===== config.mk =====
export PLATFORM = ihp-sg13g2
export DESIGN_NAME = bit_serializer
export DESIGN_NICKNAME = d
export VERILOG_FILES = /design/src/rtl/bit_serializer.sv
export SDC_FILE = /design/constraint.sdc
export NUM_CORES = 1
export LEC_CHECK = 0
export BUFFER_PORTS_ARGS = -buffer_cell sg13g2_buf_2
export CAP_MARGIN = 20
export CORE_MARGIN = 18
export CORE_UTILIZATION = 35
export CTS_BUF_LIST = sg13g2_buf_4 sg13g2_buf_8
export CTS_CLUSTER_DIAMETER = 150
export CTS_CLUSTER_SIZE = 8
export DETAILED_ROUTE_END_ITERATION = 6
export SLEW_MARGIN = 20
export SYNTH_ARGS = -nofsm -noshare
export SYNTH_HDL_FRONTEND = slang
export SYNTH_SLANG_ARGS = --single-unit

===== constraint.sdc =====
create_clock -name clk -period 1.6 [get_ports clk]
set_clock_uncertainty 0.2 [all_clocks]
set_input_delay 0.08 -clock clk [delete_from_list [all_inputs] [get_ports clk]]
set_output_delay 0.08 -clock clk [all_outputs]
set_load 0.005 [all_outputs]

===== src/rtl/bit_serializer.sv =====
`default_nettype none
// ============================================================================
//  Module      : bit_serializer
//  Description : Parallel-to-serial converter with valid/ready on both sides,
//                same-cycle refill on the final bit and a saturating word count.
//  Revision    : 1.0 - initial release
// ============================================================================
module bit_serializer #(
    parameter int W         = 8,
    parameter bit MSB_FIRST = 1'b1
) (
    input  logic         clk,
    input  logic         rst,
    input  logic [W-1:0] din,
    input  logic         din_valid,
    output logic         din_ready,
    output logic         bit_out,
    output logic         bit_valid,
    input  logic         bit_ready,
    output logic         last,
    output logic [15:0]  words_sent
);

    localparam int              c_IW       = (W > 1) ? $clog2(W) : 1;
    localparam logic [c_IW-1:0] c_LAST_IDX = c_IW'(W - 1);

    typedef enum logic [0:0] {
        S_IDLE  = 1'b0,
        S_SHIFT = 1'b1
    } state_t;

    state_t          r_state, w_state_nxt;
    logic [W-1:0]    r_shreg, w_shreg_nxt, w_shifted;
    logic [c_IW-1:0] r_idx, w_idx_nxt;
    logic [15:0]     r_words, w_words_nxt;
    logic            w_head, w_shift, w_accept, w_xfer;

    // The output end of the register and the shift direction follow bit order.
    generate
        if (MSB_FIRST) begin : g_msb_first
            assign w_head    = r_shreg[W-1];
            assign w_shifted = r_shreg << 1;
        end else begin : g_lsb_first
            assign w_head    = r_shreg[0];
            assign w_shifted = r_shreg >> 1;
        end
    endgenerate

    assign w_shift    = (r_state == S_SHIFT);
    assign bit_valid  = w_shift;
    assign bit_out    = w_shift & w_head;
    assign last       = w_shift && (r_idx == c_LAST_IDX);
    assign din_ready  = !rst && (!w_shift || (last && bit_ready));
    assign words_sent = r_words;
    assign w_accept   = din_valid && din_ready;
    assign w_xfer     = bit_valid && bit_ready;

    always_comb begin
        w_state_nxt = r_state;
        w_shreg_nxt = r_shreg;
        w_idx_nxt   = r_idx;
        w_words_nxt = r_words;
        if (w_accept) begin
            w_state_nxt = S_SHIFT;
            w_shreg_nxt = din;
            w_idx_nxt   = '0;
        end else if (w_xfer) begin
            if (last) begin
                w_state_nxt = S_IDLE;
                w_shreg_nxt = '0;
                w_idx_nxt   = '0;
            end else begin
                w_shreg_nxt = w_shifted;
                w_idx_nxt   = r_idx + c_IW'(1);
            end
        end
        // A refill on the final bit still completes the outgoing word.
        if (w_xfer && last && (r_words != 16'hFFFF)) begin
            w_words_nxt = r_words + 16'd1;
        end
    end

    always_ff @(posedge clk) begin
        if (rst) begin
            r_state <= S_IDLE;
            r_shreg <= '0;
            r_idx   <= '0;
            r_words <= '0;
        end else begin
            r_state <= w_state_nxt;
            r_shreg <= w_shreg_nxt;
            r_idx   <= w_idx_nxt;
            r_words <= w_words_nxt;
        end
    end

endmodule
`default_nettype wire


# --- Word level (Yosys, flattened, before mapping) ---
# Index checks and enable logic that the tools add are counted.
classes:
  n_addsub: 2
  eq_ne: 2
  mux: 7
  bitwise_logic: 1
  n_reduce_logical: 14
op_table:
  columns: ["op", "n"]
  rows:
  - ["$mux 8", 3]
  - ["$add 16x1->16 const B", 1]
  - ["$ne 16x16->1 const B", 1]
  - ["$logic_and 1x1->1", 7]
  - ["$reduce_bool 2->1", 2]
  - ["$add 3x1->3 const B", 1]
  - ["$eq 3x3->1 const B", 1]
  - ["$mux 1", 3]
  - ["$mux 3", 1]
  - ["$logic_not 1->1", 2]
  - ["$reduce_and 2->1", 1]
  - ["$reduce_or 2->1", 1]
  - ["$and 1x1->1", 1]
  - ["$logic_or 1x1->1", 1]
totals:
  reg_bits: 28
  input_bits: 12
  word_cells: 30

# --- Longest topological paths before layout ---
# Gate-level depths: netlist of run 1.
logic_depth:
  word_depth: 8
  ltp_mapped: 6

# --- Worst setup path after synthesis of run 1 ---
# No wires, ideal clock.
synth_timing:
  kind: "reg2reg"
  start: "register r_words[5], in the netlist words_sent[5]"
  end: "register r_words[12], in the netlist words_sent[12]"
  setup_time_ps: 118
  t_arrival_ps: 1075
  slack_ps: 206
  path_stages_with_launch: 5
  n_path_buf: 0
  synth_period_minus_slack_ps: 1394
  path_cell_list: "dfrbpq_1 -> nand4_1 -> nor4_2 -> nand4_1 -> mux2_1"
synth_via:
  elab_chain_cells: 2
synth_lines:
  columns: ["item", "line", "source"]
  rows:
  - ["from (decl)", "35", "logic [15:0] r_words, w_words_nxt;"]
  - ["from (signal assigned)", "93", "r_words <= w_words_nxt;"]
  - ["branches (longest 2 deep; another with $add 16x1->16)", null, null]
# Several ways; the timed one is not identified.
# A chain may end at the register's enable or synchronous reset.

# --- Worst setup path after layout of run 1 ---
layout_timing:
  start: "register r_words[5], in the netlist words_sent[5]"
  end: "register r_words[13], in the netlist words_sent[13]"
# Same word-level chain as after synthesis.

==> results of run 1 <==
## flip-flops by register name, summed over array words and instances, names as in the netlist
name and count:
bit_valid 1, r_idx 3, words_sent 16, r_shreg 8
## per-layer routing
layer   global-route usage  vias to the layer above  routed length (um)
Metal1                   -                      752                   -
Metal4                   0                        0                  60
Metal2              0.1213                      553                2856
Metal5                   0                        -                   0
Metal3             0.07136                       18                2055
## Yosys cell counts
cell,count
sg13g2_buf_1,4
sg13g2_dfrbpq_1,28
sg13g2_a21oi_1,15
sg13g2_or4_1,1
sg13g2_nand2_1,7
sg13g2_tiehi,1
sg13g2_or2_1,1
sg13g2_or3_2,1
sg13g2_xor2_1,2
sg13g2_and2_1,6
sg13g2_nand3_1,6
sg13g2_nor3_1,11
sg13g2_inv_1,17
sg13g2_nor4_2,2
sg13g2_nor2_1,11
sg13g2_and3_1,1
sg13g2_and4_1,4
sg13g2_mux2_1,5
sg13g2_nor2b_1,5
sg13g2_nor4_1,1
sg13g2_nand4_1,9
sg13g2_buf_2,1
sg13g2_a221oi_1,2
sg13g2_a22oi_1,7
sg13g2_nand3b_1,1
sg13g2_o21ai_1,16
## worst min path at each step
stage | cells after the start | endpoint | slack, ps | startpoint
3_3_place_gp | 3 | bit_valid | 50 | din_valid
4_1_cts | 2 | r_shreg[0] | 90 | r_shreg[0]
2_1_floorplan | 2 | bit_valid | -30 | din_valid
3_5_place_dp | 3 | r_shreg[1] | 60 | din[1]
5_1_grt | 2 | r_shreg[0] | 120 | r_shreg[0]
6_report | 2 | r_shreg[0] | 90 | r_shreg[0]
## cell type report
cell class,count,area share
Sequential cell,28,0.3981
Tie cell,28,0.05898
Multi-Input combinational cell,114,0.3381
Clock buffer,5,0.02106
Timing Repair Buffer,53,0.1569
Inverter,17,0.02686
## per-stage QoR
step	total power [mW]	instances	utilization	instance area, sq um	hold WS (ps)
3_3_place_gp	1.034	229	0.4420	3193	54.70
5_1_grt	1.351	245	0.4769	3446	118.2
3_5_place_dp	1.035	229	0.4420	3193	56.04
6_report	1.303	245	0.4769	3446	87.71
2_1_floorplan	1.013	192	-	2870	-25.46
4_1_cts	1.316	245	0.4769	3446	93.35
## cells by family after synthesis
group                  count (synthesis)
AND/OR/NAND/NOR                       67
AO/OA/AOI/OAI                         40
XOR/XNOR                               2
flip-flops                            28
multiplexers                           5
buffers and inverters                 22
other                                  1
## worst min-delay path, delay by kind of cell, from the launching register on
kind | cells | cell delay, ps
flops | 1 | 180
simple gates | 1 | 40
compound gates | 1 | 40
## power groups by stage
stage                     logic [mW]  clock network, mW  registers [mW]
final                         0.0703              0.265           0.968
after global routing          0.0806              0.303           0.967
after CTS                     0.0701              0.279           0.967
after detailed placement      0.0537                  0           0.982
after global placement        0.0529                  0           0.981
after floorplan               0.0338                  0           0.980
## repair_timing
item,in CTS,in global routing
setup buffers,0,0
hold buffers,11,0
endpoints found under the hold margin,13,0
setup endpoints to repair,0,1
==> impl_table.tex, run 1 <==
\begin{tabular}{lr}
\hline
Metric & Value \\
\hline
\multicolumn{2}{l}{\textbf{Placed design}} \\
Worst slack after detailed placement & 120.7 ps \\
PortBufs & 31 \\
Global placement routability congestion & $\sim$0.48 \\
Half-perimeter wire length after placement & 3769 um \\
\multicolumn{2}{l}{\textbf{Pwr}} \\
Leakage & roughly 250 nW \\
Part of the total power dissipated in sequential elements & 0.743 \\
Switching power & 191.2 uW \\
Proportion of total power due to net switching & 0.1468 \\
VDD IR max & 1.705 mV \\
Power share of the combinational group & 0.054 \\
Cell Int Power & 1.111 mW \\
Clk pwr share & 0.203 \\
Total power divided by cell area & 378.1 nW/um\^{}2 \\
\multicolumn{2}{l}{\textbf{Die}} \\
Initial core utilization & 0.3702 \\
Top-Level Pins & 32 \\
Core box area & about 7200 sq um \\
Die width & 123.4 um \\
Tap Count & 0 \\
Die area & between 15,000 and 20,000 sq um \\
Placement Rows & 22 \\
Die height & 123.4 um \\
\multicolumn{2}{l}{\textbf{Timing}} \\
Setup repair after global routing missed its margin & false \\
Aggregate negative setup slack & 0 ps \\
\# setup viols final & 0 \\
Portion of the clock cycle consumed by the worst path in the final layout & 0.9219 \\
Count of final hold-check violations & 0 \\
Final Critical Period & roughly 1500 ps \\
Final Slew Violations & 0 \\
Actual slew at the worst max-slew pin & 330.6 ps \\
Final setup margin & between 100 and 150 ps \\
Slew headroom & 0.8682 \\
Number of max-fanout violations in the final report & 0 \\
Maximum clock frequency & roughly 680 MHz \\
\multicolumn{2}{l}{\textbf{Detailed routing}} \\
Iteration-0 DRC Markers & 68 \\
Drt via density & 5.400 \\
Count of vias placed by the detailed router & 1,323 \\
DRT Wirelength & 4972 um \\
Antenna-violating nets left & 0 \\
Routed wire per std cell & 20.29 um \\
Detailed Routing Iterations Pass 1 & 4 \\
DR DRC count & 0 \\
\multicolumn{2}{l}{\textbf{Worst setup path}} \\
Critical path arrival & 1340 ps \\
Critical path required time & 1470 ps \\
Top delay family on crit path & simple AND/OR/NAND/NOR gates \\
Worst reg2reg path startpoint & words\_sent[5] \\
Cells along the critical path & nand4\_1 -> nor4\_2 -> buf\_1 -> nand2\_1 -> a221oi\_1 \\
Register-to-Register Setup Slack & 120 ps \\
Stages on the worst setup path & 5 \\
Reg-to-reg critical path endpoint & words\_sent[13] \\
Critical path type & flop to flop \\
Critical-path maximum fanout & 8 \\
Endpoint of the most critical setup path & words\_sent[13] \\
Launch point of the critical path & words\_sent[5] \\
Max stage delay cell, worst path & sg13g2\_nand4\_1 \\
Startpoint types & flop \\
Crit-path max cell delay & 280 ps \\
Buffers and inverters on the worst path & 1 \\
Sort of element at the end of the critical path & flop \\
Worst reg2reg path depth & 5 \\
\multicolumn{2}{l}{\textbf{Layout}} \\
Commonest non-fill, non-tap cell in the layout & sg13g2\_buf\_2 \\
Layout-stage area growth over the synthesis result & 28.83\% \\
Fillers & 453 \\
Layout Nets & 259 \\
Sequential Area & 1372 sq um \\
N\_diodes & 0 \\
Combined area of the multi-input logic cells & 1165 sq um \\
Ratio of cells with drive above 1 in the final layout & 0.1592 \\
Top library cells by usage in the layout, fill and taps aside & sg13g2\_buf\_2 (31), sg13g2\_dfrbpq\_1 (28), sg13g2\_tiehi (28), sg13g2\_inv\_1 (17), sg13g2\_o21ai\_1 (16) \\
\multicolumn{2}{l}{\textbf{Clock network}} \\
Clock tree from TritonCTS & done \\
Root Driver & sg13g2\_buf\_4 \\
Clock insertion delay at the later pin of the skew report & 200 ps \\
Maximum number of buffers from clock root to sink & 2 \\
Htree depth & 2 \\
Clock tree sinks & 28 \\
Clock-pin transition on the worst setup and hold timing paths & 50 ps \\
Post\_cts resized & 0 \\
Number of buffers inserted during clock tree synthesis & 5 \\
\multicolumn{2}{l}{\textbf{Synthesis}} \\
Xor/xnor cell area share of the yosys netlist & 0.01086 \\
\#FFs+latches synth & 28 \\
Top area cells in the synthesized netlist & sg13g2\_dfrbpq\_1 (51\%), sg13g2\_o21ai\_1 (5.4\%), sg13g2\_a21oi\_1 (5.1\%) \\
Library cell with the largest summed area after synthesis & sg13g2\_dfrbpq\_1 \\
Share of synthesized area occupied by flip-flops and latches & 0.5129 \\
Post-synthesis cell count & 165 \\
Syn. warnings & 1 \\
Fraction of post-synthesis cell area in the top cell type by area & 0.5129 \\
Proportion of synthesized area in mux cells & 0.03392 \\
Avg Inst Size Synth & between 15 and 20 sq um \\
Synth Cell Area & 2674 sq um \\
Dominant combinational cell family by area after synthesis & simple AND/OR/NAND/NOR gates \\
Fraction of the mapped netlist area in compound gates & 0.1444 \\
Simple-gate share of the synthesized area & 0.2463 \\
Distinct cells, synth & 26 \\
\multicolumn{2}{l}{\textbf{Global routing}} \\
Overall global routing resource usage & 0.04658 \\
Largest net degree at the start of global routing & 9 \\
Wire length of the first global-routing pass & 8107 um \\
Number of antenna violations at the first check in global routing & 0 \\
Total congestion overflow after global routing & 0 \\
Number of global-route vias before repair & 1,331 \\
\multicolumn{2}{l}{\textbf{Run status}} \\
Run status & complete, no violations \\
\multicolumn{2}{l}{\textbf{Job}} \\
Max-cap check violation count & 0 \\
\multicolumn{2}{l}{\textbf{Worst hold path}} \\
Class of the most critical hold timing path & flop to flop \\
\hline
\end{tabular}
No activity file was read; power rests on OpenSTA's default activity.
==> run 2, diff against run 1 <==
--- a/config.mk
+++ b/config.mk
@@ -8,11 +8,12 @@
 export BUFFER_PORTS_ARGS = -buffer_cell sg13g2_buf_2
 export CAP_MARGIN = 20
 export CORE_MARGIN = 18
-export CORE_UTILIZATION = 35
+export CORE_UTILIZATION = 56
 export CTS_BUF_LIST = sg13g2_buf_4 sg13g2_buf_8
 export CTS_CLUSTER_DIAMETER = 150
 export CTS_CLUSTER_SIZE = 8
 export DETAILED_ROUTE_END_ITERATION = 6
+export PLACE_DENSITY = 0.82
 export SLEW_MARGIN = 20
 export SYNTH_ARGS = -nofsm -noshare
 export SYNTH_HDL_FRONTEND = slang
==> run 2 against run 1 <==
Worst hold slack got worse by 65 ps. Largest cell class unchanged. Worst setup slack improved by 17 ps. Non-clock buffer count decreased by 2. Die area decreased by 27%. Via count increased by 12%. Core utilization increased by 26 points. First-iteration DRC count increased by 110%. Routed wire length increased by 6.7%. Register-to-register slack improved by 20 ps.
==> impl_table.tex, run 2 (synthesized netlist as in run 1, its figures left out) <==
\begin{tabular}{lr}
\hline
Metric & Value \\
\hline
\multicolumn{2}{l}{\textbf{Timing}} \\
Number of max-fanout violations in the final report & 0 (unchanged) \\
Setup repair after global routing missed its margin & false (unchanged) \\
Aggregate negative setup slack & 0 ps (unchanged) \\
Portion of the clock cycle consumed by the worst path in the final layout & 0.9110 (was 0.9219) \\
Final Slew Violations & 0 (unchanged) \\
\# setup viols final & 0 (unchanged) \\
Maximum clock frequency & 686.1 MHz (was 677.9 MHz) \\
Final Hold Slack & 22.75 ps (was 87.71 ps) \\
Actual slew at the worst max-slew pin & 318.3 ps (was 330.6 ps) \\
Slew headroom & 0.8730 (was 0.8682) \\
Count of final hold-check violations & 0 (unchanged) \\
Final Critical Period & 1458 ps (was 1475 ps) \\
\multicolumn{2}{l}{\textbf{Worst setup path}} \\
Top delay family on crit path & simple AND/OR/NAND/NOR gates (unchanged) \\
Max stage delay cell, worst path & sg13g2\_dfrbpq\_1 (was sg13g2\_nand4\_1) \\
Critical path type & flop to flop (unchanged) \\
Critical-path maximum fanout & 8 (unchanged) \\
Cell repeated most along the worst path & sg13g2\_nand4\_1 \\
Startpoint types & flop (unchanged) \\
Critical path arrival & 1320 ps (was 1340 ps) \\
Cells along the critical path & nand4\_1 -> buf\_4 -> nor4\_2 -> buf\_1 -> nand4\_1 -> a21oi\_1 (was nand4\_1 -> nor4\_2 -> buf\_1 -> nand2\_1 -> a221oi\_1) \\
Buffers and inverters on the worst path & 2 (was 1) \\
Crit-path max cell delay & 230 ps (was 280 ps) \\
Critical path required time & 1460 ps (was 1470 ps) \\
Sort of element at the end of the critical path & flop (unchanged) \\
\multicolumn{2}{l}{\textbf{Die}} \\
Die height & 105.1 um (was 123.4 um) \\
Core box area & 4670 sq um (was 7225 sq um) \\
Initial core utilization & 0.5726 (was 0.3702) \\
Placement Rows & 18 (was 22) \\
Die width & 105.1 um (was 123.4 um) \\
Tap Count & 0 (unchanged) \\
Die area & 11,050 sq um (was 15,230 sq um) \\
Top-Level Pins & 32 (unchanged) \\
\multicolumn{2}{l}{\textbf{Placed design}} \\
PortBufs & 31 (unchanged) \\
Global placement routability congestion & 0.4712 (was 0.4801) \\
Half-perimeter wire length after placement & 4031 um (was 3769 um) \\
\multicolumn{2}{l}{\textbf{Clock network}} \\
Maximum number of buffers from clock root to sink & 2 (unchanged) \\
Htree depth & 2 (unchanged) \\
Root Driver & sg13g2\_buf\_4 (unchanged) \\
Clock-pin transition on the worst setup and hold timing paths & 50 ps (about the same) \\
Clock tree from TritonCTS & done (unchanged) \\
Clock insertion delay at the later pin of the skew report & 200 ps (about the same) \\
Clock tree sinks & 28 (unchanged) \\
Post\_cts resized & 0 (unchanged) \\
Number of buffers inserted during clock tree synthesis & 5 (unchanged) \\
\multicolumn{2}{l}{\textbf{Layout}} \\
Commonest non-fill, non-tap cell in the layout & sg13g2\_buf\_2 (unchanged) \\
Ratio of cells with drive above 1 in the final layout & 0.1646 (was 0.1592) \\
Final core utilization & 0.7343 (was 0.4769) \\
Layout-stage area growth over the synthesis result & 28.22\% (was 28.83\%) \\
Top library cells by usage in the layout, fill and taps aside & sg13g2\_buf\_2 (31), sg13g2\_dfrbpq\_1 (28), sg13g2\_tiehi (28), sg13g2\_inv\_1 (17), sg13g2\_o21ai\_1 (16) (unchanged) \\
N\_diodes & 0 (unchanged) \\
Fillers & 223 (was 453) \\
Combined area of the multi-input logic cells & 1165 sq um (unchanged) \\
Largest register FFs & 16 (unchanged) \\
Layout Nets & 257 (was 259) \\
Sequential Area & 1372 sq um (unchanged) \\
\multicolumn{2}{l}{\textbf{Global routing}} \\
Total congestion overflow after global routing & 0 (unchanged) \\
Largest net degree at the start of global routing & 9 (unchanged) \\
Wire length of the first global-routing pass & 8798 um (was 8107 um) \\
Overall global routing resource usage & 0.07274 (was 0.04658) \\
Number of global-route vias before repair & 1,425 (was 1,331) \\
Number of antenna violations at the first check in global routing & 0 (unchanged) \\
\multicolumn{2}{l}{\textbf{Detailed routing}} \\
DRT Wirelength & 5305 um (was 4972 um) \\
Iteration-0 DRC Markers & 146 (was 68) \\
Antenna-violating nets left & 0 (unchanged) \\
Count of vias placed by the detailed router & 1,483 (was 1,323) \\
Routed wire per std cell & 21.83 um (was 20.29 um) \\
Detailed Routing Iterations Pass 1 & 4 (unchanged) \\
Drt via density & 6.103 (was 5.400) \\
DR DRC count & 0 (unchanged) \\
\multicolumn{2}{l}{\textbf{Job}} \\
Max-cap check violation count & 0 (unchanged) \\
\multicolumn{2}{l}{\textbf{Pwr}} \\
VDD IR max & 4.296 mV (was 1.705 mV) \\
Leakage & 94.14 nW (was 246.4 nW) \\
Total power divided by cell area & 378.9 nW/um\^{}2 (was 378.1 nW/um\^{}2) \\
Total power consumption of the routed design & 1.299 mW (was 1.303 mW) \\
\multicolumn{2}{l}{\textbf{Run status}} \\
Run status & complete, no violations (unchanged) \\
\multicolumn{2}{l}{\textbf{Worst hold path}} \\
Class of the most critical hold timing path & primary input to flop (was flop to flop) \\
\hline
\end{tabular}
==> run 2: timing repair <==
action                                  4_1_cts  5_1_grt
endpoints found under the setup margin        0        1
hold buffers                                 10        0
setup buffers                                 0        1
endpoints found under the hold margin        14        0
==> run 2: worst paths after layout <==
check	cells after the start	endpoint	startpoint	slack, ps
setup reg to reg	6	words_sent[11]	words_sent[6]	140
setup / recovery	6	words_sent[11]	words_sent[6]	140
hold reg to reg	2	r_shreg[0]	r_shreg[0]	90
hold / removal	5	words_sent[1]	bit_ready	20
==> run 2: per-stage QoR <==
stage	std cells	worst slack [ps]	area, sq um
floorplan	192	206.4	2870
global placement	227	231.2	3179
detailed placement	227	150.8	3179
CTS	242	77.35	3415
global route	243	51.31	3429
finish	243	142.4	3429
==> run 2: area by class of cell <==
cell class,instances,area share
timing repair buffer,51,0.1529
clock buffer,5,0.02116
multi-input combinational,114,0.3397
inverter,17,0.02698
tie,28,0.05926
sequential,28,0.4000
==> run 2: worst register-to-register path, stage delays in order, from the launching register on <==
cell and delay [ps]:
sg13g2_dfrbpq_1 230, sg13g2_nand4_1 140, sg13g2_buf_4 120, sg13g2_nor4_2 150, sg13g2_buf_1 190, sg13g2_nand4_1 170, sg13g2_a21oi_1 120
==> run 2: layer usage <==
metal | up-vias | GRT usage | routed length (um)
Metal5 | - | 0 | 24
Metal3 | 58 | 0.09378 | 1979
Metal1 | 744 | - | -
Metal4 | 4 | 0.004038 | 337
Metal2 | 677 | 0.2095 | 2965
==> run 2: power breakdown <==
| group | internal (mW) | switching [mW] | total, mW |
|---|---|---|---|
| Combinational | 0.0326 | 0.0397 | 0.0723 |
| Clock | 0.116 | 0.142 | 0.258 |
| Sequential | 0.962 | 0.00663 | 0.969 |
==> run 3, diff against run 2 <==
--- a/config.mk
+++ b/config.mk
@@ -7,7 +7,6 @@
 export LEC_CHECK = 0
 export BUFFER_PORTS_ARGS = -buffer_cell sg13g2_buf_2
 export CAP_MARGIN = 20
-export CORE_MARGIN = 18
 export CORE_UTILIZATION = 56
 export CTS_BUF_LIST = sg13g2_buf_4 sg13g2_buf_8
 export CTS_CLUSTER_DIAMETER = 150
==> run 3 against run 2 <==
Clock-buffer cell count is the same. Die area shrank 1.9%. Register-to-register slack got worse by 60 ps. Non-clock buffer count unchanged. Final cell count unchanged. Global-route usage down 0.052 points. Sequential share of layout area grew 0.085 points. Routed wire length down 2.8%. Total power decreased by 0.61%. Sequential power about the same. Critical endpoint unchanged. Core utilization grew 4.2 points. Combinational power decreased by 3.0%. Critical path type unchanged.
==> impl_table.tex, run 3 (synthesized netlist as in run 1, its figures left out) <==
\begin{tabular}{lr}
\hline
Metric & Value \\
\hline
\multicolumn{2}{l}{\textbf{Run status}} \\
Run status & complete, no violations (unchanged) \\
\multicolumn{2}{l}{\textbf{Layout}} \\
Commonest non-fill, non-tap cell in the layout & sg13g2\_buf\_2 (unchanged) \\
Largest register FFs & 16 (unchanged) \\
Layout Nets & 257 (unchanged) \\
Top library cells by usage in the layout, fill and taps aside & sg13g2\_buf\_2 (31), sg13g2\_dfrbpq\_1 (28), sg13g2\_tiehi (28), sg13g2\_inv\_1 (17), sg13g2\_o21ai\_1 (16) (unchanged) \\
Ratio of cells with drive above 1 in the final layout & 0.1605 (was 0.1646) \\
Layout-stage area growth over the synthesis result & 27.95\% (was 28.22\%) \\
N\_diodes & 0 (unchanged) \\
Post-route design area & 3422 sq um (was 3429 sq um) \\
\multicolumn{2}{l}{\textbf{Timing}} \\
Portion of the clock cycle consumed by the worst path in the final layout & 0.9469 (was 0.9110) \\
Count of final hold-check violations & 0 (unchanged) \\
Actual slew at the worst max-slew pin & 324.8 ps (was 318.3 ps) \\
Slew headroom & 0.8705 (was 0.8730) \\
Aggregate negative setup slack & 0 ps (unchanged) \\
Final Slew Violations & 0 (unchanged) \\
Maximum clock frequency & 660.1 MHz (was 686.1 MHz) \\
Setup repair after global routing missed its margin & false (unchanged) \\
Final Critical Period & 1515 ps (was 1458 ps) \\
\# setup viols final & 0 (unchanged) \\
Number of max-fanout violations in the final report & 0 (unchanged) \\
\multicolumn{2}{l}{\textbf{Worst setup path}} \\
Startpoint types & flop (unchanged) \\
Critical path arrival & 1380 ps (was 1320 ps) \\
Cells along the critical path & nand4\_1 -> nor4\_2 -> buf\_1 -> nand4\_1 -> a21oi\_1 (was nand4\_1 -> buf\_4 -> nor4\_2 -> buf\_1 -> nand4\_1 -> a21oi\_1) \\
Cell repeated most along the worst path & sg13g2\_nand4\_1 (unchanged) \\
Critical-path maximum fanout & 6 (was 8) \\
Crit-path max cell delay & 290 ps (was 230 ps) \\
Critical path type & flop to flop (unchanged) \\
Sort of element at the end of the critical path & flop (unchanged) \\
Max stage delay cell, worst path & sg13g2\_nand4\_1 (was sg13g2\_dfrbpq\_1) \\
Critical path required time & 1470 ps (was 1460 ps) \\
\multicolumn{2}{l}{\textbf{Placed design}} \\
PortBufs & 31 (unchanged) \\
Total cell area at the placement stage & 3186 sq um (was 3179 sq um) \\
Half-perimeter wire length after placement & 3875 um (was 4031 um) \\
Global placement routability congestion & 0.4940 (was 0.4712) \\
\multicolumn{2}{l}{\textbf{Global routing}} \\
Number of antenna violations at the first check in global routing & 0 (unchanged) \\
Overall global routing resource usage & 0.07222 (was 0.07274) \\
Total congestion overflow after global routing & 0 (unchanged) \\
Number of global-route vias before repair & 1,414 (was 1,425) \\
Largest net degree at the start of global routing & 9 (unchanged) \\
Wire length of the first global-routing pass & 8712 um (was 8798 um) \\
\multicolumn{2}{l}{\textbf{Clock network}} \\
Number of buffers inserted during clock tree synthesis & 5 (unchanged) \\
Clock-pin transition on the worst setup and hold timing paths & 50 ps (about the same) \\
Maximum number of buffers from clock root to sink & 2 (unchanged) \\
Clock tree from TritonCTS & done (unchanged) \\
Clock insertion delay at the later pin of the skew report & 200 ps (about the same) \\
Post\_cts resized & 0 (unchanged) \\
Clock tree sinks & 28 (unchanged) \\
Post-CTS setup-driven buffer insertion count & 0 (unchanged) \\
Htree depth & 2 (unchanged) \\
Root Driver & sg13g2\_buf\_4 (unchanged) \\
\multicolumn{2}{l}{\textbf{Pwr}} \\
VDD IR max & 2.384 mV (was 4.296 mV) \\
Total power divided by cell area & 377.3 nW/um\^{}2 (was 378.9 nW/um\^{}2) \\
Leakage & 82.89 nW (was 94.14 nW) \\
Total power consumption of the routed design & 1.291 mW (was 1.299 mW) \\
\multicolumn{2}{l}{\textbf{Detailed routing}} \\
Iteration-0 DRC Markers & 121 (was 146) \\
Drt via density & 5.778 (was 6.103) \\
DRT Wirelength & 5155 um (was 5305 um) \\
Routed wire per std cell & 21.21 um (was 21.83 um) \\
Count of vias placed by the detailed router & 1,404 (was 1,483) \\
Antenna-violating nets left & 0 (unchanged) \\
DR DRC count & 0 (unchanged) \\
Detailed Routing Iterations Pass 1 & 4 (unchanged) \\
\multicolumn{2}{l}{\textbf{Die}} \\
Tap Count & 0 (unchanged) \\
Die area & 10,840 sq um (was 11,050 sq um) \\
Die width & 104.1 um (was 105.1 um) \\
Top-Level Pins & 32 (unchanged) \\
Initial core utilization & 0.6063 (was 0.5726) \\
Placement Rows & 17 (was 18) \\
Core box area & 4411 sq um (was 4670 sq um) \\
Die height & 104.1 um (was 105.1 um) \\
\multicolumn{2}{l}{\textbf{Worst hold path}} \\
Class of the most critical hold timing path & primary input to flop (unchanged) \\
\multicolumn{2}{l}{\textbf{Job}} \\
Max-cap check violation count & 0 (unchanged) \\
\hline
\end{tabular}
==> run 3: cell count changes in the layout (fill, tap and decap cells not counted) <==
cell          previous run  this run
sg13g2_buf_4             6         5
sg13g2_buf_1             9        10
==> run 3: area by class of cell <==
type | count | area (sq um)
flip-flops and latches | 28 | 1372
clock buffers | 5 | 72.58
inverters | 17 | 92.53
repair buffers | 51 | 517.1
fillers | 183 | 988.8
tie cells | 28 | 203.2
multi-input cells | 114 | 1165
==> run 3: path summary, 6_finish.rpt <==
path	cells past startpoint	start	endpoint	slack, ps
worst min-delay path	5	bit_ready	words_sent[1]	9
worst max register to register	5	words_sent[4]	words_sent[11]	80
worst min register to register	2	r_shreg[0]	r_shreg[0]	110
worst max-delay path	5	words_sent[4]	words_sent[11]	80
==> run 3: critical path: cells and delay by family (launching register included) <==
kind | cells | cell delay, ps
buffers and inverters | 1 | 150
flip-flops | 1 | 260
AO/OA/AOI/OAI | 1 | 100
AND/OR/NAND/NOR | 3 | 660
==> run 3: metrics by stage <==
step	worst slack, ps	utilization	std cells	hold WS, ps
after floorplan	206.4	-	192	-25.46
after global placement	247.4	0.7223	228	52.67
after detailed placement	146.3	0.7223	228	57.45
after CTS	126.1	0.7758	243	2.796
after global routing	28.26	0.7758	243	51.36
final	84.99	0.7758	243	8.941
==> run 3: metal layers <==
layer | global-route usage | vias to the layer above | wire length [um]
Metal5 | 0 | - | 0
Metal4 | 0.002254 | 0 | 126
Metal3 | 0.09694 | 34 | 1992
Metal2 | 0.2042 | 625 | 3036
Metal1 | - | 745 | -
==> run 3: power by group <==
part,internal [mW],switching [mW]
Sequential,0.963,0.00653
Clock,0.116,0.136
Combinational,0.0326,0.0375
==> run 3: timing repair <==
item | in CTS | in global routing
setup endpoints to repair | 0 | 0
endpoints found under the hold margin | 15 | 0
hold buffers | 10 | 0
